$ cat src/rtl/pe_pkg.sv
// rtl/pe_pkg.sv - shared encodings, state type and default widths for the PE vector accumulator
package pe_pkg;

  localparam logic PE_MODE_MAC = 1'b0;
  localparam logic PE_MODE_MAX = 1'b1;

  typedef enum logic {
    ST_IDLE = 1'b0,
    ST_ACC  = 1'b1
  } pe_state_t;

  localparam int PE_LANES  = 4;
  localparam int PE_DATA_W = 16;
  localparam int PE_FRAC   = 13;
  localparam int PE_PSUM_W = 16;
  localparam int PE_ACC_W  = 40;
  localparam int PE_CNT_W  = 8;

endpackage

$ cat src/rtl/pe_sat_round.sv
// rtl/pe_sat_round.sv - round-half-up fixed-point shift followed by signed saturation with clip flag
module pe_sat_round
  import pe_pkg::*;
#(
  parameter int ACC_W  = PE_ACC_W,
  parameter int FRAC   = PE_FRAC,
  parameter int PSUM_W = PE_PSUM_W
) (
  input  logic signed [ACC_W-1:0]  acc_in,
  input  logic                     round_en,
  output logic signed [PSUM_W-1:0] res,
  output logic                     sat
);

  // One extra headroom bit so adding the half-LSB can never wrap.
  localparam logic signed [ACC_W:0] HALF  = {{(ACC_W+1-FRAC){1'b0}}, 1'b1, {(FRAC-1){1'b0}}};
  localparam logic signed [ACC_W:0] MAX_V = {{(ACC_W+2-PSUM_W){1'b0}}, {(PSUM_W-1){1'b1}}};
  localparam logic signed [ACC_W:0] MIN_V = {{(ACC_W+2-PSUM_W){1'b1}}, {(PSUM_W-1){1'b0}}};

  logic signed [ACC_W:0] ext;
  logic signed [ACC_W:0] shifted;

  // Optional rounding shift, then clamp into the PSUM_W signed range.
  always_comb begin
    ext     = {acc_in[ACC_W-1], acc_in};
    shifted = round_en ? ((ext + HALF) >>> FRAC) : ext;
    sat     = 1'b0;
    if (shifted > MAX_V) begin
      res = MAX_V[PSUM_W-1:0];
      sat = 1'b1;
    end else if (shifted < MIN_V) begin
      res = MIN_V[PSUM_W-1:0];
      sat = 1'b1;
    end else begin
      res = shifted[PSUM_W-1:0];
    end
  end

endmodule

$ cat src/rtl/pe_vec_acc.sv
// rtl/pe_vec_acc.sv - multi-lane MAC / MAX-pool processing element with group accumulation
module pe_vec_acc
  import pe_pkg::*;
#(
  parameter int LANES  = PE_LANES,
  parameter int DATA_W = PE_DATA_W,
  parameter int FRAC   = PE_FRAC,
  parameter int PSUM_W = PE_PSUM_W,
  parameter int ACC_W  = PE_ACC_W,
  parameter int CNT_W  = PE_CNT_W
) (
  input  logic                      clk,
  input  logic                      rst_n,
  input  logic                      mode,
  input  logic [CNT_W-1:0]          acc_len,
  input  logic                      in_valid,
  output logic                      in_ready,
  input  logic [LANES*DATA_W-1:0]   ifm,
  input  logic [LANES*DATA_W-1:0]   wgt,
  input  logic signed [PSUM_W-1:0]  psum_in,
  output logic                      out_valid,
  input  logic                      out_ready,
  output logic signed [PSUM_W-1:0]  psum_out,
  output logic                      sat_flag
);

  localparam int PROD_W = 2 * DATA_W;

  logic             advance, beat, first, last, cur_mode;
  logic [CNT_W-1:0] len_eff, cnt, len_r;
  logic             mode_r;
  pe_state_t        state;

  logic signed [DATA_W-1:0] ifm_l [LANES];
  logic signed [DATA_W-1:0] wgt_l [LANES];
  logic signed [PROD_W-1:0] lane_val [LANES];

  logic                     s1_valid, s1_first, s1_last, s1_mode;
  logic signed [PSUM_W-1:0] s1_psum;
  logic signed [PROD_W-1:0] s1_lane [LANES];

  logic signed [ACC_W-1:0]  acc, acc_next, lane_sum, lane_max, lane_ext, psum_ext, base;
  logic                     done, done_mode;
  logic signed [PSUM_W-1:0] sr_res;
  logic                     sr_sat;

  // A pending, unconsumed result stalls the whole pipe.
  assign advance  = !(out_valid && !out_ready);
  assign in_ready = advance;
  assign beat     = in_valid && advance;
  assign len_eff  = (acc_len == '0) ? CNT_W'(1) : acc_len;
  assign first    = (state == ST_IDLE);
  assign cur_mode = first ? mode : mode_r;
  assign last     = first ? (len_eff == CNT_W'(1)) : (cnt == len_r - CNT_W'(1));

  for (genvar g = 0; g < LANES; g++) begin : g_lane
    assign ifm_l[g] = ifm[g*DATA_W +: DATA_W];
    assign wgt_l[g] = wgt[g*DATA_W +: DATA_W];
  end

  // Group framing: latch mode/length on the first beat, count beats until the last.
  always_ff @(posedge clk or negedge rst_n) begin
    if (!rst_n) begin
      state  <= ST_IDLE;
      cnt    <= '0;
      len_r  <= '0;
      mode_r <= PE_MODE_MAC;
    end else if (beat) begin
      if (first) begin
        mode_r <= mode;
        len_r  <= len_eff;
      end
      if (last) begin
        state <= ST_IDLE;
        cnt   <= '0;
      end else begin
        state <= ST_ACC;
        cnt   <= cnt + CNT_W'(1);
      end
    end
  end

  // Per-lane operand: full-precision product for MAC, sign-extended ifm for MAX.
  always_comb begin
    for (int i = 0; i < LANES; i++) begin
      if (cur_mode == PE_MODE_MAX) lane_val[i] = {{DATA_W{ifm_l[i][DATA_W-1]}}, ifm_l[i]};
      else                         lane_val[i] = ifm_l[i] * wgt_l[i];
    end
  end

  // Stage 1: register lane operands together with the group framing of the beat.
  always_ff @(posedge clk or negedge rst_n) begin
    if (!rst_n) begin
      s1_valid <= 1'b0;
      s1_first <= 1'b0;
      s1_last  <= 1'b0;
      s1_mode  <= PE_MODE_MAC;
      s1_psum  <= '0;
      for (int i = 0; i < LANES; i++) s1_lane[i] <= '0;
    end else if (advance) begin
      s1_valid <= beat;
      if (beat) begin
        s1_first <= first;
        s1_last  <= last;
        s1_mode  <= cur_mode;
        s1_psum  <= psum_in;
        for (int i = 0; i < LANES; i++) s1_lane[i] <= lane_val[i];
      end
    end
  end

  // Lane reduction and accumulator update; the first beat reseeds from psum so groups never mix.
  always_comb begin
    lane_sum = '0;
    lane_ext = '0;
    lane_max = {{(ACC_W-PROD_W){s1_lane[0][PROD_W-1]}}, s1_lane[0]};
    for (int i = 0; i < LANES; i++) begin
      lane_ext = {{(ACC_W-PROD_W){s1_lane[i][PROD_W-1]}}, s1_lane[i]};
      lane_sum = lane_sum + lane_ext;
      if (lane_ext > lane_max) lane_max = lane_ext;
    end
    psum_ext = {{(ACC_W-PSUM_W){s1_psum[PSUM_W-1]}}, s1_psum};
    if (s1_first) base = (s1_mode == PE_MODE_MAC) ? (psum_ext <<< FRAC) : psum_ext;
    else          base = acc;
    if (s1_mode == PE_MODE_MAC) acc_next = base + lane_sum;
    else                        acc_next = (lane_max > base) ? lane_max : base;
  end

  // Stage 2: accumulator and a one-cycle "group complete" marker.
  always_ff @(posedge clk or negedge rst_n) begin
    if (!rst_n) begin
      acc       <= '0;
      done      <= 1'b0;
      done_mode <= PE_MODE_MAC;
    end else if (advance) begin
      done <= s1_valid && s1_last;
      if (s1_valid) begin
        acc       <= acc_next;
        done_mode <= s1_mode;
      end
    end
  end

  pe_sat_round #(
    .ACC_W  (ACC_W),
    .FRAC   (FRAC),
    .PSUM_W (PSUM_W)
  ) u_sat_round (
    .acc_in   (acc),
    .round_en (done_mode == PE_MODE_MAC),
    .res      (sr_res),
    .sat      (sr_sat)
  );

  // Output register: holds while stalled, otherwise loads the finished group or clears.
  always_ff @(posedge clk or negedge rst_n) begin
    if (!rst_n) begin
      out_valid <= 1'b0;
      psum_out  <= '0;
      sat_flag  <= 1'b0;
    end else if (advance) begin
      out_valid <= done;
      psum_out  <= done ? sr_res : '0;
      sat_flag  <= done && sr_sat;
    end
  end

endmodule
$ cat config.mk
export PLATFORM = asap7
export DESIGN_NAME = pe_vec_acc
export DESIGN_NICKNAME = d
export VERILOG_FILES = /design/src/rtl/pe_pkg.sv /design/src/rtl/pe_sat_round.sv /design/src/rtl/pe_vec_acc.sv
export SDC_FILE = /design/constraint.sdc
export NUM_CORES = 2
export LEC_CHECK = 0
export CAP_MARGIN = 15
export CORE_MARGIN = 2
export CORE_UTILIZATION = 66
export CORNER = WC
export CTS_BUF_LIST = BUFx8_ASAP7_75t_R BUFx16f_ASAP7_75t_R
export CTS_CLUSTER_SIZE = 25
export DETAILED_ROUTE_END_ITERATION = 10
export DONT_BUFFER_PORTS = 1
export PLACE_DENSITY = 0.83
export SYNTH_ARGS = -nofsm -noshare
export SYNTH_HDL_FRONTEND = slang
export SYNTH_SLANG_ARGS = --single-unit
$ cat constraint.sdc
# times in ps, capacitances in fF
create_clock -name clk -period 3140 [get_ports clk]
set_input_delay 157 -clock clk [delete_from_list [all_inputs] [get_ports clk]]
set_output_delay 157 -clock clk [all_outputs]
set_load 0.5 [all_outputs]
==> results by group <==
Outcome
  • Status: finished clean

Setup path
  • Critical path class: reg -> reg
  • Critical Path Source Type: register
  • Worst Path Max Fanout: 38
  • Worst R2R Start: s1_lane[110]
  • Most prevalent standard cell on the critical path: AO221x1
  • Crit. End Element: register
  • Worst path max stage delay: 145 ps
  • Crit path max-delay cell type: BUFx2
  • Arrival time worst endpoint: 2630 ps
  • Worst Setup SP: s1_lane[110]
  • Reg2Reg Depth: 30
  • CP required: 3224 ps

Clocking
  • TritonCTS clock tree: done
  • H-tree depth: 1
  • Clk slew on worst S/H paths: 25 ps
  • CTS Root Cell: BUFx8
  • Bufs on Longest Clock Path: 3
  • Post-CTS setup buffers: 0
  • TritonCTS Buffers: 15
  • CTS Sinks: 225
  • Clk Latency, worst-skew pair: 123 ps

Yosys
  • Sequential fraction of the synthesis area: 0.0958
  • Post-synth cell types: 52
  • Post-Syn Area: 890 sq um
  • Most area-consuming cells after synthesis: FAx1 24%, AND2x2 9.9%, DFFASRHQNx1 9.6%
  • Area leader, netlist: FAx1
  • Synth Register Bits: 225
  • Yosys warns: 1
  • Avg Inst Size Synth: 0.113 sq um
  • Synth top area share: 0.240
  • Post-synth ARST share: 1.00
  • Ys flop type: DFFASRHQNx1
  • Mapped Cells: about 7800

Floorplan
  • I/O pins: ~180
  • Core area: 1340 sq um
  • Die Y: 40.7 um
  • Die ar.: around 1700 sq um
  • Initial Util: 0.666
  • Row cnt: 135
  • Chip width: roughly 40 um

Place
  • Placer's final routability congestion estimate: 0.680
  • Port bufs: 0
  • Final HPWL DP: 16.1 mm
  • Placed Cells: 7924

Detailed routing
  • DR vias/cell: 7.86
  • Detailed Routing Iterations Pass 1: 6
  • Wire per inst: 2.47 um
  • Final ANT Viol Nets: 0
  • Routed length on M3: 10.1 mm
  • Residual DRC: 0
  • Drt total wl: around 20 mm
  • Via count: 62500
  • M4 wire len: 3.46 mm
  • M2 WL: 5.41 mm
  • Iter 0 DRT Violations: 1911

GRT
  • Largest net degree at the start of global routing: 226
  • Vias in the first global route: 59800
  • Total GRT Usage: 0.142
  • GRT overflow: 0
  • First-pass GRT wire length: 31.1 mm

Timing
  • Period utilization: 0.811
  • Max Slew Vio Count: 0
  • Clk_skew: 13.4 ps
  • FMAX: 0.393 GHz
  • Final hold violations: 0
  • Hold slack: 5.92 ps
  • Total negative slack: 0 ps
  • Max-slew headroom: 0.174
  • Min Tclk post-route: ~2500 ps
  • Final setup viols: 0
  • RSZ-0062 raised after global routing: false
  • Slew @ Worst Pin: between 200 and 300 ps

Final layout
  • Area Growth Syn to Fin: -1.23%
  • NumNets Final: between 8000 and 9000
  • Layout cell share with drive strength beyond 1: 0.333
  • Finished Layout Cells: ~8000
  • Antenna cells: 0

Worst hold path
  • HP Class: in -> async

Job
  • MaxCap Viol Count: 0
## state kept, by name (all words and copies together) (netlist names)
name and count:
acc 40, cnt 8, done 1, done_mode 1, lane_ext 32, len_r 8
mode_r 1, out_valid 1, psum_out 16, s1_first 1, s1_lane 96, s1_last 1
s1_psum 16, s1_valid 1, sat_flag 1, state 1
## kinds of logic (layout without fill, tap and decap cells)
group / after synthesis / count (layout) / share of synthesized area
buffers and inverters: 2369 / 1910 / 0.135
and+or+nand+nor: 2041 / 2041 / 0.205
adders and majority gates: 1317 / 1317 / 0.280
AOI/OAI and AO/OA: 1222 / 1222 / 0.163
xor gates and xnor gates: 674 / 674 / 0.121
DFF: 225 / 225 / 0.0958
other: 1 / 225 / 0.0000491
## worst max-delay path: cells and delay by family (launching register included)
| family | cells | cell delay, ps |
|---|---|---|
| AO/OA/AOI/OAI | 21 | 1404 |
| buffers and inverters | 3 | 366 |
| XOR/XNOR | 1 | 49 |
| AND/OR/NAND/NOR | 5 | 504 |
| flip-flops | 1 | 129 |
## layer usage
layer  global-route usage  share of wire  vias up
M7                      0              0        -
M6               0.000512        0.00056        0
M5                 0.0233          0.032        6
M4                 0.0459           0.18      507
M3                  0.304           0.52     5734
M2                  0.314           0.28    35200
M1                      -              -    21100
## cell type report
type                       count  area, sq um
clock buffer                  17         4.72
clock inverter                 8        0.685
fill                        6730          457
inverter                    1846         80.8
multi-input combinational   5254          685
sequential                   225         85.3
tap                          338         9.86
tie                          225         9.84
timing repair buffer          39         3.75
## synth_stat cells (all sizes together), types with 3 or more instances
| master | n |
|---|---|
| OR3 | 107 |
| AO32 | 30 |
| AOI221 | 6 |
| AO211 | 36 |
| OAI21 | 63 |
| AO22 | 81 |
| AOI22 | 41 |
| FA | 1048 |
| OR4 | 40 |
| AND2 | 1008 |
| NAND2 | 244 |
| OR2 | 80 |
| AOI211 | 36 |
| XNOR2 | 444 |
| OA21 | 131 |
| AND5 | 15 |
| AOI21 | 116 |
| AO33 | 3 |
| NAND3 | 9 |
| OR5 | 9 |
| OA31 | 27 |
| OA221 | 3 |
| BUF | 523 |
| AND3 | 170 |
| AO221 | 27 |
| OAI22 | 17 |
| XOR2 | 230 |
| DFFASRHQN | 225 |
| NOR3 | 9 |
| NOR2 | 296 |
| INV | 1846 |
| MAJ | 269 |
| AND4 | 54 |
| AO21 | 364 |
| OA222 | 12 |
| OA211 | 214 |
| OA22 | 10 |
## what timing repair did
| action | 4_1_cts | 5_1_grt |
|---|---|---|
| hold buffers | 0 | 1 |
| resized for setup | 0 | 0 |
| endpoints found under the hold margin | 0 | 5 |
| setup endpoints to repair | 0 | 0 |
## path summary, 6_finish.rpt
path,end,slack (ps)
max reg2reg,acc[30],593
min,psum_out[7],6
min in group clk,len_r[7],41
max in group asynchronous,s1_lane[109],2921
min reg2reg,s1_last,86
max,acc[30],593
## stage by stage
step	setup WS, ps	util	cell area [sq um]
floorplan	891	-	900
global placement	733	0.653	873
detailed placement	689	0.653	873
CTS	678	0.657	879
global route	572	0.658	879
finish	593	0.658	879
## placed cells by master (no fill, tap or decap), types with 40 or more instances in the layout
cell / netlist / layout
MAJx2: 269 / 269
AND3x1: 169 / 169
AO21x1: 363 / 363
OA21x2: 131 / 131
NOR2x1: 296 / 296
INVx1: 1843 / 1846
NAND2x1: 241 / 241
OA211x2: 214 / 214
OAI21x1: 63 / 63
AOI21x1: 116 / 116
OR3x1: 107 / 107
AOI22x1: 41 / 41
AO22x1: 81 / 81
TIEHIx1: 1 / 225
XOR2x2: 230 / 230
AND4x1: 54 / 54
AND2x2: 1007 / 1007
XNOR2x2: 441 / 441
FAx1: 1048 / 1048
DFFASRHQNx1: 225 / 225
OR4x1: 40 / 40
OR2x2: 80 / 80
Power is left out: the tool's default activity adds up to more than one toggle a clock period on the data nets, which glitch-free logic cannot reach.
